## config.mk

```make
export PLATFORM = ihp-sg13g2
export DESIGN_NAME = stream_upsizer
export DESIGN_NICKNAME = d
export VERILOG_FILES = /design/src/rtl/sgbus_pkg.sv /design/src/rtl/stream_upsizer.sv
export SDC_FILE = /design/constraint.sdc
export NUM_CORES = 1
export LEC_CHECK = 0
export BUFFER_PORTS_ARGS = -buffer_cell sg13g2_buf_4
export CAP_MARGIN = 20
export CORE_UTILIZATION = 45
export CTS_BUF_LIST = sg13g2_buf_4 sg13g2_buf_8 sg13g2_buf_16
export CTS_CLUSTER_DIAMETER = 100
export DETAILED_ROUTE_END_ITERATION = 16
export PLACE_DENSITY_LB_ADDON = 0.2
export REMOVE_ABC_BUFFERS = 1
export SLEW_MARGIN = 20
export SYNTH_ARGS = -nofsm -noshare
export SYNTH_HDL_FRONTEND = slang
export SYNTH_SLANG_ARGS = --single-unit
export TNS_END_PERCENT = 50
```

## constraint.sdc

```tcl
create_clock -name clk -period 8.5 [get_ports clk]
set_input_delay 0.425 -clock clk [delete_from_list [all_inputs] [get_ports clk]]
set_output_delay 0.425 -clock clk [all_outputs]
set_load 0.05 [all_outputs]
```

## src/rtl/sgbus_pkg.sv

```systemverilog
// Shared scatter/gather stream bus definitions: index helpers, lane-count
// type and the default narrow/wide stream structs used by the width converters.
package sgbus_pkg;

    localparam int unsigned DefMstWidth = 64;
    localparam int unsigned DefSlvWidth = 256;

    function automatic int unsigned idx_width(input int unsigned num_idx);
        return (num_idx > 32'd1) ? unsigned'($clog2(num_idx)) : 32'd1;
    endfunction

    // Lanes per wide beat; shared with stream_downsizer so both sides agree.
    function automatic int unsigned lanes_of(input int unsigned slv, input int unsigned mst);
        return (mst == 32'd0) ? 32'd0 : slv / mst;
    endfunction

    localparam int unsigned DefLaneNum  = lanes_of(DefSlvWidth, DefMstWidth);
    localparam int unsigned DefSelWidth = idx_width(DefLaneNum);

    typedef logic [DefSelWidth:0]   lane_cnt_t;
    typedef logic [DefMstWidth-1:0] narrow_data_t;
    typedef logic [DefSlvWidth-1:0] wide_data_t;

    typedef struct packed {
        narrow_data_t data;
    } narrow_payload_t;

    typedef struct packed {
        logic            tvalid;
        narrow_payload_t t;
    } narrow_req_t;

    typedef struct packed {
        wide_data_t data;
    } wide_payload_t;

    typedef struct packed {
        logic          tvalid;
        wide_payload_t t;
    } wide_req_t;

    typedef struct packed {
        logic tready;
    } stream_resp_t;

endpackage

```

## src/rtl/stream_upsizer.sv

```systemverilog
// Packs narrow stream words into full-width beats, first word in the MSB slice,
// with explicit flush of partial beats and optional half-full intake throttling.
module stream_upsizer
    import sgbus_pkg::*;
#(
    parameter int unsigned SlvStreamWidth    = DefSlvWidth,
    parameter int unsigned MstStreamWidth    = DefMstWidth,
    parameter bit          UseHfBackpressure = 1'b1,
    parameter type         s_axis_req_t      = narrow_req_t,
    parameter type         s_axis_resp_t     = stream_resp_t,
    parameter type         m_axis_req_t      = wide_req_t,
    parameter type         m_axis_resp_t     = stream_resp_t,
    parameter type         s_axis_data_t     = narrow_data_t,
    localparam int unsigned LaneNum          = lanes_of(SlvStreamWidth, MstStreamWidth),
    localparam int unsigned SelWidth         = idx_width(LaneNum)
) (
    input  logic          clk,
    input  logic          reset,
    input  s_axis_req_t   s_axis_req,
    output s_axis_resp_t  s_axis_resp,
    output m_axis_req_t   m_axis_req,
    input  m_axis_resp_t  m_axis_resp,
    input  m_axis_resp_t  m_axis_hf_resp,
    input  logic          flush_i,
    output logic [SelWidth:0] m_lane_cnt
);

    localparam int unsigned LastLane = LaneNum - 32'd1;

    if (SlvStreamWidth % MstStreamWidth != 0) begin : g_width_check
        $fatal(1, "stream_upsizer: SlvStreamWidth must be a multiple of MstStreamWidth");
    end

    logic [SelWidth-1:0]       cnt_q, cnt_d;
    logic [SlvStreamWidth-1:0] acc_q, acc_d;
    logic [SlvStreamWidth-1:0] obuf_q, obuf_d;
    logic                      ovalid_q, ovalid_d;
    logic [SelWidth:0]         olanes_q, olanes_d;
    logic                      flush_pend_q, flush_pend_d;

    logic [SlvStreamWidth-1:0] acc_merged;
    logic [SelWidth:0]         fill;
    s_axis_data_t              word_in;
    logic                      obuf_free;
    logic                      last_lane;
    logic                      s_ready;
    logic                      accept;
    logic                      flush_req;

    // Intake qualification and the accumulator with this cycle's word merged in.
    always_comb begin
        word_in   = s_axis_req.t.data;
        obuf_free = !ovalid_q || m_axis_resp.tready;
        last_lane = (cnt_q == SelWidth'(LastLane));
        s_ready   = !reset && !flush_pend_q && (!last_lane || obuf_free)
                    && (!UseHfBackpressure || m_axis_hf_resp.tready);
        accept    = s_axis_req.tvalid && s_ready;
        flush_req = flush_i || flush_pend_q;
        fill      = {1'b0, cnt_q} + (SelWidth+1)'(accept);

        acc_merged = acc_q;
        for (int unsigned i = 0; i < LaneNum; i++) begin
            if (accept && (32'(cnt_q) == LastLane - i)) begin
                acc_merged[i*MstStreamWidth +: MstStreamWidth] = word_in;
            end
        end
    end

    // Beat completion, flush handling and output-register drain.
    always_comb begin
        cnt_d        = cnt_q;
        acc_d        = acc_q;
        obuf_d       = obuf_q;
        ovalid_d     = ovalid_q;
        olanes_d     = olanes_q;
        flush_pend_d = flush_pend_q;

        if (ovalid_q && m_axis_resp.tready) begin
            ovalid_d = 1'b0;
        end

        if (accept && last_lane) begin
            obuf_d       = acc_merged;
            olanes_d     = (SelWidth+1)'(LaneNum);
            ovalid_d     = 1'b1;
            cnt_d        = '0;
            acc_d        = '0;
            flush_pend_d = 1'b0;
        end else if (flush_req && (fill != '0)) begin
            if (obuf_free) begin
                obuf_d       = acc_merged;
                olanes_d     = fill;
                ovalid_d     = 1'b1;
                cnt_d        = '0;
                acc_d        = '0;
                flush_pend_d = 1'b0;
            end else begin
                acc_d        = acc_merged;
                cnt_d        = fill[SelWidth-1:0];
                flush_pend_d = 1'b1;
            end
        end else begin
            acc_d        = acc_merged;
            cnt_d        = fill[SelWidth-1:0];
            flush_pend_d = 1'b0;
        end
    end

    always_ff @(posedge clk or posedge reset) begin
        if (reset) begin
            cnt_q        <= '0;
            acc_q        <= '0;
            obuf_q       <= '0;
            ovalid_q     <= 1'b0;
            olanes_q     <= '0;
            flush_pend_q <= 1'b0;
        end else begin
            cnt_q        <= cnt_d;
            acc_q        <= acc_d;
            obuf_q       <= obuf_d;
            ovalid_q     <= ovalid_d;
            olanes_q     <= olanes_d;
            flush_pend_q <= flush_pend_d;
        end
    end

    always_comb begin
        s_axis_resp        = '0;
        s_axis_resp.tready = s_ready;
        m_axis_req         = '0;
        m_axis_req.tvalid  = ovalid_q;
        m_axis_req.t.data  = obuf_q;
        m_lane_cnt         = olanes_q;
    end

endmodule

```

* After elaboration in Yosys (flattened, before gate mapping)
Index checks and enable logic that the tools add are counted.
** Operators by class
- $add $sub $neg :: 1
- Eq/ne operators :: 3
- Mux-type cells :: 23
- Reductions and logical operators :: 22
** Operator list (count)
- 256-bit two-way mux :: 6
- 64-bit two-way mux :: 4
- 1-bit logical AND :: 10
- 3-bit two-way mux :: 3
- 1-bit two-way mux :: 7
- 2-bit two-way mux :: 3
- 2-bit equality test (second input constant) :: 2
- 1-bit zero test :: 4
- 2-bit nonzero test :: 2
- 2-bit by 1-bit adder with 3-bit output :: 1
- 1-bit logical OR :: 3
- 3-bit nonzero test :: 1
- 2-bit by 1-bit equality test with 1-bit output (second input constant) :: 1
- 2-bit zero test :: 1
- 2-bit AND reduction :: 1
** Word-level totals
- Flip-flop bits (word level) :: 519
- Bits of input ports :: 70
- Output and inout port bits :: 261

* Depth between registers and ports, before layout
Gate-level depths: netlist of run 1.
- Word-level depth :: 11
- Depth in mapped cells :: 10
- Gate-level depth less buffers :: 4

* Worst setup path before layout of run 1
Ideal clock, no wire load.
- Kind :: input -> register
- Start point :: input reset
- End point :: register acc_q[26]
- Library setup time :: 0.117 ns
- Arrival :: 1.249 ns
- Required time :: 8.383 ns
- Setup slack :: 7.134 ns
- Stages on the path :: 9
- Path buffers :: 5
- Cell sequence :: or2_1 > buf_4 > o21ai_1 > a22oi_1 > buf_8 > buf_16 > buf_16 > buf_16 > and2_1
** Between the ends
- Longest elaborated chain between the ends :: 10
** RTL lines
- from (decl) :: RTL line stream_upsizer.sv:18 : input logic reset,
- 1-bit zero test (no source line) *
- 1-bit logical AND * (2 in series) :: RTL line stream_upsizer.sv:55 : s_ready = !reset && !flush_pend_q && (!last_lane || obuf_free)
- 1-bit logical AND * :: RTL line stream_upsizer.sv:56 : && (!UseHfBackpressure || m_axis_hf_resp.tready);
- 1-bit logical AND * :: RTL line stream_upsizer.sv:57 : accept = s_axis_req.tvalid && s_ready;
- 2-bit by 1-bit adder with 3-bit output / 1-bit logical AND (equally long branches) :: RTL line stream_upsizer.sv:59, stream_upsizer.sv:63, stream_upsizer.sv:82
- 3-bit nonzero test / 64-bit two-way mux (equally long branches) :: RTL line stream_upsizer.sv:89, stream_upsizer.sv:63
- 1-bit logical AND / 256-bit two-way mux (equally long branches) :: RTL line stream_upsizer.sv:89, stream_upsizer.sv:90
- 256-bit two-way mux :: RTL line stream_upsizer.sv:89 : end else if (flush_req && (fill != '0)) begin
- 256-bit two-way mux * :: RTL line stream_upsizer.sv:82 : if (accept && last_lane) begin
- net acc_d[26] :: RTL line stream_upsizer.sv:35 : logic [SlvStreamWidth-1:0] acc_q, acc_d;
- to (signal assigned) :: RTL line stream_upsizer.sv:112 : acc_q <= '0;
- to (signal assigned) :: RTL line stream_upsizer.sv:119 : acc_q <= acc_d;
- to (decl) :: RTL line stream_upsizer.sv:35
Mark *: on every way through the listed nets, which the timed path passes. The rest lies on a longest branch.
A chain may end at the register's enable or synchronous reset.

* Worst setup path after layout of run 1
- Start point :: register ovalid_q
- End point :: register obuf_q[252]
** Between the ends
- Longest elaborated chain between the ends :: 11
** RTL lines
- from (decl) :: RTL line stream_upsizer.sv:37 : logic ovalid_q, ovalid_d;
- from (signal assigned) :: RTL line stream_upsizer.sv:121 : ovalid_q <= ovalid_d;
- 1-bit zero test * :: RTL line stream_upsizer.sv:53 : obuf_free = !ovalid_q || m_axis_resp.tready;
- 1-bit logical OR * :: RTL line stream_upsizer.sv:53
- 1-bit logical OR :: RTL line stream_upsizer.sv:55
- 1-bit logical AND :: RTL line stream_upsizer.sv:55
- 1-bit logical AND :: RTL line stream_upsizer.sv:56
- 1-bit logical AND :: RTL line stream_upsizer.sv:57
- 2-bit by 1-bit adder with 3-bit output / 1-bit logical AND (equally long branches) :: RTL line stream_upsizer.sv:59, stream_upsizer.sv:63
- 3-bit nonzero test / 64-bit two-way mux (equally long branches) :: RTL line stream_upsizer.sv:89, stream_upsizer.sv:63
- 1-bit logical AND / 256-bit two-way mux (equally long branches) :: RTL line stream_upsizer.sv:89, stream_upsizer.sv:90
- 2-bit nonzero test (no source line) / 256-bit two-way mux (equally long branches)
- 2-bit AND reduction (no source line) / 256-bit two-way mux (equally long branches)
- to (signal assigned) :: RTL line stream_upsizer.sv:120 : obuf_q <= obuf_d;
- to (decl) :: RTL line stream_upsizer.sv:36 : logic [SlvStreamWidth-1:0] obuf_q, obuf_d;
Every way passes the cells marked *; elsewhere a longest branch is shown, timed or not. The select of a mux whose other input is x is not followed.

==> results of run 1 <==
## worst reg2reg max path: stages (launching register included)
cell and delay, ns:
dfrbpq_1 0.20, nor2b_1 0.24, nor2_2 0.10, a22oi_1 0.12
buf_1 0.19, buf_1 0.22, buf_1 0.22, buf_1 0.18
buf_1 0.17, buf_1 0.21, buf_1 0.22, buf_1 0.20
mux2_1 0.19
## cell families (layout without fill, tap and decap cells)
logic type	count (synthesis)	after routing	share of synthesized area, %
DFF	519	519	60.6
and+or+nand+nor	485	485	11.9
muxes	385	385	16.7
buffers and inverters	209	765	8.24
AOI/OAI and AO/OA	76	76	2.51
## layer usage
metal,track usage (%),vias up
Metal1,-,7339
Metal3,14.6,154
Metal4,0.0766,2
Metal2,21.1,6604
Metal5,0,-
## registers in the layout, summed over array words and instances, names as in the netlist
register and cells:
acc_q 256, flush_pend_q 1, ovalid_q 1, cnt_q 2, m_lane_cnt 3, obuf_q 256
## layout by cell type, fill, tap and decap left out
cell      synthesis  routed
nor2_2            4       4
nor3_1            2       2
and3_1            2       2
o21ai_1           5       5
nor2_1            4       4
buf_1            14     270
or2_1             2       2
nand4_1           3       3
a21oi_1           1       1
nand2b_1          3       3
a21o_1            1       1
a22oi_1           4       4
buf_4            28     330
nand3_1           4       4
buf_16           35      97
nor2b_1           2       2
or3_1            65      65
dfrbpq_1        519     519
inv_1            67      68
a221oi_1         65      65
and4_1           66      66
mux2_1          385     385
nand2_1           4       4
and2_1          324     324
## where the power goes
part | switching (mW) | internal (mW) | total [mW]
Sequential | 0.115 | 3.75 | 3.86
Clock | 0.756 | 1.65 | 2.41
Combinational | 0.609 | 0.449 | 1.06
Total | 1.48 | 5.85 | 7.34
## Yosys cell counts, drive strengths merged
library cell    n
nor2b           2
nand4           3
nand2b          3
a21oi           1
a21o            1
nor3            2
inv            67
o21ai           5
a22oi           4
mux2          385
nand3           4
a221oi         65
dfrbpq        519
and3            2
or2             2
or3            65
buf           142
and2          324
nor2            8
and4           66
nand2           4
## worst max-delay path by stage
stage                            from           to  depth (start not counted)  slack, ns
after global placement    m_axis_resp  obuf_q[124]                         13       5.73
after global routing         ovalid_q  obuf_q[124]                         12       5.66
after floorplan           m_axis_resp  obuf_q[100]                          4      -3.90
final                        ovalid_q  obuf_q[252]                         12       5.91
after CTS                    ovalid_q  obuf_q[252]                         12       5.87
after detailed placement  m_axis_resp  obuf_q[252]                         13       5.62
## cell type report
cell class / instances / share of cell area (%)
clock buffers: 97 / 8.80
clock inverters: 1 / 0.0109
inverters: 67 / 0.730
multi-input cells: 946 / 26.1
flip-flops and latches: 519 / 50.9
repair buffers: 600 / 13.5
==> flow_metrics.py, run 1 <==
metrics = {
    "outcome": {
        "status": "finished with violations",
        "violations": "max-fanout violations",
    },
    "cts": {
        "ctsHtreeMaxLevel": 4,
        "clockBufferDepth": 3,
        "worst_skew_pair.late_latency_ns": 0.34,
        "cts_buffers": 82,
        "cts_setup_buffers": 0,
        "cts_sinks": 519,
        "cts_tree": "done",
        "cts_hold_buf": 0,
        "cts.clk_slew.worst_paths_ns": 0.02,
        "root_buffer": "buf_16",
        "post_cts_resized": 0,
    },
    "global_route": {
        "grt_pass1_wl_um": 118000,
        "antenna_found_initial": 0,
        "gr-total-overflow": 0,
        "grt_pass1_vias": 15754,
        "grt_usage_pct": 8.79,
        "grt_start_max_net_pins": 17,
    },
    "place": {
        "post-place-ws_ns": 5.62,
        "portBuffers": 330,
        "placed_area_um2": 45600,
        "gp_congestion": 0.527,
        "dp.cells": 2132,
        "hpwl_um": 59000,
    },
    "sta": {
        "worst_pin_slew_ns": 0.763,
        "clock_skew_ns": 0.0108,
        "finalCriticalPeriod_ns": 2.59,
        "worst_slack_ns": 5.91,
        "rsz0062_at_grt": "false",
        "hold_viol_final": 0,
        "drv_fanout": 1,
        "final.period_utilization_pct": 30.4,
        "setup_viol": 0,
        "holdWs_ns": 0.266,
        "finalSetupTns_ns": 0,
        "relSlewSlack_pct": 69.6,
        "final-max-slew-violation-count": 0,
        "max_freq_mhz": 387,
    },
    "yosys": {
        "synth_seq_cells": 519,
        "synth_cells": 1674,
        "synth_area_leaders": "dfrbpq_1 61%, mux2_1 17%, and2_1 7.0%",
        "yosysSeqAreaShare_pct": 60.6,
        "synth_area_leader_cell": "dfrbpq_1",
        "ys_types": 26,
        "synth_warnings": 1,
        "synth_top_area_share_pct": 60.6,
        "syn_area_per_cell_um2": 25.0,
        "netlist_area_um2": 41900,
    },
    "routing": {
        "topRoutingLayerUsed": "Metal5",
        "drcViolationCount": 0,
        "wl_per_cell_um": 34.8,
        "drt_wl_total_um": 77700,
        "first_pass_iters": 5,
        "drt-metal2-wl_um": 41000,
        "route.metal4.wl_um": 863,
        "num_vias": 14099,
        "antenna_left": 0,
        "route.metal3.wl_um": 35800,
        "drt-initial-drc-count": 621,
        "vias_per_cell": 6.32,
    },
    "layout": {
        "fillers": 4680,
        "final_util_pct": 54.2,
        "final_cell_area_um2": 50000,
        "drive_gt1_share_pct": 19.3,
        "multiInputGateArea_um2": 13000,
        "final_cell_count_no_fill": 2230,
        "seqCellArea_um2": 25400,
        "nets": 2286,
        "syn_to_final_growth_pct": 19.2,
        "antenna_cells": 0,
    },
    "die": {
        "die_area_um2": 116000,
        "ios": 331,
        "coreArea_um2": 92200,
        "die_w_um": 340,
        "core.rowCount": 80,
        "fp.dieH_um": 340,
        "well_tap_count": 0,
        "start_util_pct": 45.5,
    },
    "worst_setup_path": {
        "crit_family": "buffers and inverters",
        "critPathKind": "flop to flop",
        "worst_path_max_delay_cell": "nor2b_1",
        "critPathArrivalTime_ns": 2.81,
        "path_cells": "nor2b_1 -> nor2_2 -> a22oi_1 -> buf_1 -> buf_1 -> buf_1 -> buf_1 -> buf_1 -> buf_1 -> buf_1 -> buf_1 -> mux2_1",
        "reg2reg_from": "ovalid_q",
        "start_kind": "flop",
        "path_buf_inv": 8,
        "reg2reg_depth": 12,
        "rrSetupSlack_ns": 5.91,
        "cp-end-kind": "flop",
        "crit_fanout": 8,
        "critPathRequiredTime_ns": 8.73,
        "cp_common_cell": "buf_1",
        "reg2reg_to": "obuf_q[252]",
        "cp_slowest_stage_delay_ns": 0.24,
    },
    "power": {
        "pwr_density_cell_nw_per_um2": 147,
        "ir_worst_vdd_uv": 3250,
        "p_leak_nw": 3070,
        "p_total_mw": 7.34,
    },
    "run": {
        "max_cap_viol_count": 0,
    },
    "hold_path": {
        "min-delay-start": "acc_q[47]",
        "hp-class": "flop to flop",
        "min_to": "acc_q[47]",
        "hold_depth": 1,
    },
}
(Power assumes the default switching activity.)
==> run 2, diff against run 1 <==
Settings changed: ABC_AREA set to 1.
Clock period 8.5 ns to 2.3 ns, I/O delays scaled along.
==> run 2 against run 1 <==
  * The run still ends with max-fanout violations unresolved
  * Via count increased by 36%
  * Die area up 3.9%
  * Clock power rose to 3.7 times the previous value
  * Utilization increased by 1.7 points
  * Synthesized cell count rose by 49%
  * Cell count increased by 44%
  * Largest power group unchanged
  * Non-clock buffer count up 213
  * Worst hold slack worse by 0.17 ns
==> flow_metrics.py, run 2 <==
metrics = {
    "yosys": {
        "synth_warnings": 1,
        "netlist_area_um2": 43700,
        "yosysSeqAreaShare_pct": 58.1,
        "synth_area_leader_cell": "dfrbpq_1",
        "synth_seq_cells": 519,
        "ys_types": 20,
        "synth_ff_type": "dfrbpq_1",
        "synth_area_leaders": "dfrbpq_1 58%, nand2_1 12%, nand3_1 5.5%",
        "yosys.cell_count.top_type": "nand2_1",
        "synth_top_area_share_pct": 58.1,
        "syn_area_per_cell_um2": 17.5,
        "synth_common_cells": "704 x nand2_1, 519 x dfrbpq_1, 263 x nand3_1",
        "synth_cells": 2496,
    },
    "place": {
        "placed_area_um2": 48500,
        "gp_congestion": 0.532,
        "portBuffers": 330,
        "dp.cells": 3040,
        "hpwl_um": 73600,
    },
    "die": {
        "coreArea_um2": 96400,
        "fp.dieH_um": 347,
        "die_w_um": 347,
        "ios": 331,
        "start_util_pct": 45.4,
        "core.rowCount": 82,
        "die_area_um2": 120000,
        "well_tap_count": 0,
    },
    "layout": {
        "final_cell_count_no_fill": 3203,
        "nets": 3259,
        "final_cell_mix": "704 x nand2_1, 519 x dfrbpq_1, 371 x buf_1, 341 x buf_4, 263 x nand3_1",
        "final_util_pct": 56.0,
        "antenna_cells": 0,
        "final_common_cell": "nand2_1",
        "seqCellArea_um2": 25400,
        "syn_to_final_growth_pct": 23.4,
        "multiInputGateArea_um2": 14600,
        "drive_gt1_share_pct": 21.3,
        "fillers": 5162,
        "final_cell_area_um2": 54000,
    },
    "sta": {
        "clock_skew_ns": 0.0172,
        "max_freq_mhz": 523,
        "finalCriticalPeriod_ns": 1.91,
        "hold_viol_final": 0,
        "relSlewSlack_pct": 84.4,
        "drv_fanout": 1,
        "final-max-slew-violation-count": 0,
        "setup_viol": 0,
        "finalSetupTns_ns": 0,
        "final.period_utilization_pct": 83.1,
        "rsz0062_at_grt": "false",
        "worst_pin_slew_ns": 0.391,
    },
    "worst_setup_path": {
        "path_buf_inv": 6,
        "reg2reg_depth": 11,
        "cp_slowest_stage_delay_ns": 0.36,
        "reg2reg_from": "cnt_q[1]",
        "path_cells": "dlygate4sd3_1 -> buf_4 -> inv_1 -> nand2_2 -> nor2_1 -> nor3_2 -> buf_1 -> nand3_1 -> buf_1 -> buf_1 -> nand2_1 -> nand2_1 -> nand2_2 -> nand2_1",
        "crit_cells": 14,
        "crit_family": "buffers and inverters",
        "crit_fanout": 8,
        "reg2reg_to": "obuf_q[145]",
        "critPathArrivalTime_ns": 2.12,
        "start_kind": "primary input",
        "cp-end-kind": "flop",
        "critPathRequiredTime_ns": 2.51,
        "worst_path_max_delay_cell": "dlygate4sd3_1",
        "rrSetupSlack_ns": 0.40,
        "critPathKind": "primary input to flop",
    },
    "cts": {
        "cts_tree": "done",
        "cts_sinks": 519,
        "cts.clk_slew.worst_paths_ns": 0.02,
        "root_buffer": "buf_16",
        "ctsHtreeMaxLevel": 4,
        "cts_buffers": 82,
        "clockBufferDepth": 3,
        "worst_skew_pair.late_latency_ns": 0.34,
        "cts_setup_buffers": 0,
    },
    "outcome": {
        "violations": "max-fanout violations",
        "status": "finished with violations",
    },
    "power": {
        "p_comb_share_pct": 25.6,
        "p_leak_nw": 3040,
        "ir_worst_vdd_uv": 29000,
        "clockPowerShare_pct": 26.5,
        "p_int_mw": 24.5,
        "pwr_density_cell_nw_per_um2": 628,
        "power_frac_seq_pct": 47.9,
        "switching_share_pct": 27.7,
        "p_sw_mw": 9.39,
    },
    "hold_path": {
        "hp-class": "primary input to flop",
        "hold_depth": 4,
        "min-delay-start": "flush_i",
        "min_to": "flush_pend_q",
    },
    "global_route": {
        "grt_pass1_vias": 20558,
        "antenna_found_initial": 0,
        "grt_pass1_wl_um": 146000,
        "gr-total-overflow": 0,
        "grt_start_max_net_pins": 17,
        "grt_usage_pct": 10.2,
    },
    "routing": {
        "first_pass_iters": 4,
        "wl_per_cell_um": 29.6,
        "drcViolationCount": 0,
        "num_vias": 19230,
        "drt_wl_total_um": 94700,
        "vias_per_cell": 6.00,
        "drt-initial-drc-count": 908,
        "antenna_left": 0,
    },
    "run": {
        "max_cap_viol_count": 0,
    },
}
-- run 2: cell count changes after synthesis, sizes merged, moves of 63 or more --
cell	delta
or3	-65
and4	-66
nand3	+259
mux2	-385
o21ai	+125
nand2	+906
a221oi	-65
nor2b	+63
nand4	+125
and2	-324
a21oi	+128
-- run 2: power groups by stage --
stage / Sequential, mW / Clock [mW] / Combinational (mW)
after floorplan: 17.9 / 0 / 2.48
after global placement: 16.3 / 0 / 8.53
after detailed placement: 16.3 / 0 / 8.62
after CTS: 16.3 / 9.04 / 8.73
after global routing: 16.4 / 9.37 / 9.38
final: 16.2 / 8.97 / 8.66
-- run 2: logic make-up after synthesis --
group	after synthesis	share of synthesized area (%)
xor gates and xnor gates	1	0.0332
buffers and inverters	278	8.41
AOI/OAI and AO/OA	259	5.37
and+or+nand+nor	1439	28.0
DFF	519	58.1
-- run 2: area by class of cell --
class	count	area share [%]
clock inverter	1	0.0101
clock buffer	97	8.15
inverter	74	0.753
sequential	519	47.1
timing repair buffer	813	16.9
multi-input combinational	1699	27.1
-- run 2: worst max path at each step --
stage | startpoint | to | slack (ns)
after CTS | cnt_q[1] | obuf_q[210] | 0.39
after global routing | cnt_q[1] | obuf_q[135] | 0.19
after global placement | reset | obuf_q[134] | 0.48
final | m_axis_resp | obuf_q[145] | 0.39
after detailed placement | cnt_q[1] | obuf_q[135] | 0.40
after floorplan | cnt_q[0] | obuf_q[153] | -11.56
-- run 2: worst reg2reg max path: cells and delay by family, from the launching register on --
kind / cells / stage delay [ns]
DFF: 1 / 0.24
and+or+nand+nor: 8 / 0.87
buffers and inverters: 3 / 0.65
-- run 2: routing by layer --
metal | global-route usage, % | routed length (um) | share of wire (%) | vias to the layer above
Metal5 | 0 | 0 | 0 | -
Metal4 | 0.00350 | 1590 | 1.7 | 0
Metal3 | 17.2 | 44200 | 47 | 239
Metal2 | 24.2 | 48900 | 52 | 8955
Metal1 | - | - | - | 10036
-- run 2: repair_timing --
item | CTS | global route
hold buffers | 65 | 0
hold endpoints to repair | 129 | 0
resized for setup | 0 | 0
endpoints found under the setup margin | 0 | 0
-- run 2: per-stage QoR --
stage / hold slack [ns] / setup WS [ns] / power, mW
after floorplan: 0.246 / -11.56 / 20.4
after global placement: 0.273 / 0.484 / 24.9
after detailed placement: 0.275 / 0.403 / 25.0
after CTS: 0.0478 / 0.395 / 34.0
after global routing: 0.0130 / 0.186 / 35.1
final: 0.0929 / 0.389 / 33.9
==> run 3, diff against run 2 <==
Settings changed: ABC_AREA 1 to 0.
Clock period 2.3 ns to 1.85 ns, I/O delays scaled along.
==> run 3 against run 2 <==
  * The run still ends with max-fanout violations unresolved
  * Cell count down 28%
  * Sequential cell count did not move
  * Clock power rose by 24%
  * Register-to-register slack got worse by 0.15 ns
  * Worst hold slack worse by 0.034 ns
  * Combinational power decreased by 42%
  * Setup slack got worse by 0.14 ns
  * Total power shrank 0.19%
  * First-iteration DRC count fell by 24%
  * Sequential share of layout area grew 2.7 points
  * Critical endpoint is now obuf_q[7]
  * Largest power group unchanged
==> flow_metrics.py, run 3 (same netlist as run 1, synthesis figures left out) <==
metrics = {
    "global_route": {
        "grt_usage_pct": 8.98,
        "grt_start_max_net_pins": 17,
        "grt_pass1_vias": 15973,
        "antenna_found_initial": 0,
        "gr-total-overflow": 0,
        "grt_pass1_wl_um": 122000,
    },
    "cts": {
        "root_buffer": "buf_16",
        "cts.clk_slew.worst_paths_ns": 0.02,
        "worst_skew_pair.late_latency_ns": 0.33,
        "cts_sinks": 519,
        "cts_buffers": 82,
        "clockBufferDepth": 3,
        "cts_tree": "done",
        "ctsHtreeMaxLevel": 4,
        "post_cts_resized": 0,
    },
    "worst_setup_path": {
        "rrSetupSlack_ns": 0.25,
        "critPathRequiredTime_ns": 2.06,
        "start_kind": "flop",
        "critPathArrivalTime_ns": 1.81,
        "cp-end-kind": "flop",
        "critPathKind": "flop to flop",
        "crit_fanout": 8,
    },
    "routing": {
        "vias_per_cell": 6.27,
        "drt_wl_total_um": 80200,
        "wl_per_cell_um": 34.8,
        "drt-initial-drc-count": 691,
        "antenna_left": 0,
        "first_pass_iters": 5,
        "drcViolationCount": 0,
        "num_vias": 14435,
    },
    "layout": {
        "drive_gt1_share_pct": 21.4,
        "final_cell_mix": "519 x dfrbpq_1, 385 x mux2_1, 337 x buf_4, 324 x and2_1, 259 x buf_1",
        "final_common_cell": "dfrbpq_1",
        "fillers": 4630,
        "antenna_cells": 0,
        "syn_to_final_growth_pct": 21.7,
        "final_util_pct": 55.4,
        "nets": 2360,
    },
    "sta": {
        "finalCriticalPeriod_ns": 1.60,
        "hold_viol_final": 0,
        "final.period_utilization_pct": 86.4,
        "max_freq_mhz": 626,
        "holdWs_ns": 0.0587,
        "drv_fanout": 1,
        "setup_viol": 0,
        "relSlewSlack_pct": 88.3,
        "rsz0062_at_grt": "false",
        "clock_skew_ns": 0.00486,
        "worst_pin_slew_ns": 0.294,
        "final-max-slew-violation-count": 0,
    },
    "die": {
        "core.rowCount": 80,
        "start_util_pct": 45.5,
        "die_w_um": 340,
        "die_area_um2": 116000,
        "fp.dieH_um": 340,
        "coreArea_um2": 92200,
        "well_tap_count": 0,
        "ios": 331,
    },
    "hold_path": {
        "hp-class": "primary input to flop",
    },
    "place": {
        "hpwl_um": 61200,
        "gp_congestion": 0.522,
        "portBuffers": 330,
    },
    "run": {
        "max_cap_viol_count": 0,
    },
    "outcome": {
        "status": "finished with violations",
        "violations": "max-fanout violations",
    },
    "power": {
        "pwr_density_cell_nw_per_um2": 663,
        "p_total_mw": 33.8,
        "ir_worst_vdd_uv": 9260,
        "p_leak_nw": 3020,
    },
}
-- run 3: where the power goes --
group / switching, mW / internal (mW)
combinational: 2.83 / 2.15
sequential: 0.510 / 17.2
clock: 3.49 / 7.60
total: 6.83 / 27.0
-- run 3: layout make-up --
cell class	count	area (um^2)	share of cell area [%]
clock buffers	97	4400	8.62
multi-input cells	946	13000	25.6
clock inverters	1	5.44	0.0107
repair buffers	674	7780	15.3
flip-flops and latches	519	25400	49.8
inverters	67	365	0.715
-- run 3: critical path, stage by stage, from the launching register on --
cell and delay (ns):
dfrbpq_1 0.20, nor2b_1 0.22, nor2_2 0.09, buf_2 0.16, buf_2 0.16, buf_1 0.17, buf_1 0.17, a221oi_1 0.19
or3_1 0.13
-- run 3: stage by stage --
stage          setup TNS (ns)  cell area (um^2)  std cells  setup slack [ns]
4_1_cts                     0             50900       2299             0.260
3_5_place_dp                0             46300       2184             0.208
2_1_floorplan        -8496.08             38800       1532            -10.51
6_report                    0             51000       2304             0.252
3_3_place_gp                0             46300       2184             0.226
5_1_grt                     0             51000       2304             0.148
-- run 3: metal layers --
metal	GRT usage [%]	wire, um
Metal5	0	0
Metal4	0.0657	1150
Metal3	14.8	36800
Metal2	21.7	42200
-- run 3: final timing paths --
path,end,startpoint,cells after the start
max in group asynchronous,acc_q[250],reset,6
worst min register to register,acc_q[12],acc_q[12],1
worst min-delay path,obuf_q[17],s_axis_req[17],3
min in group asynchronous,obuf_q[223],reset,3
worst max-delay path,obuf_q[7],ovalid_q,8
worst max register to register,obuf_q[7],ovalid_q,8
-- run 3: timing repair --
action,4_1_cts,5_1_grt
setup buffers,0,0
hold endpoints to repair,18,6
hold buffers,17,5
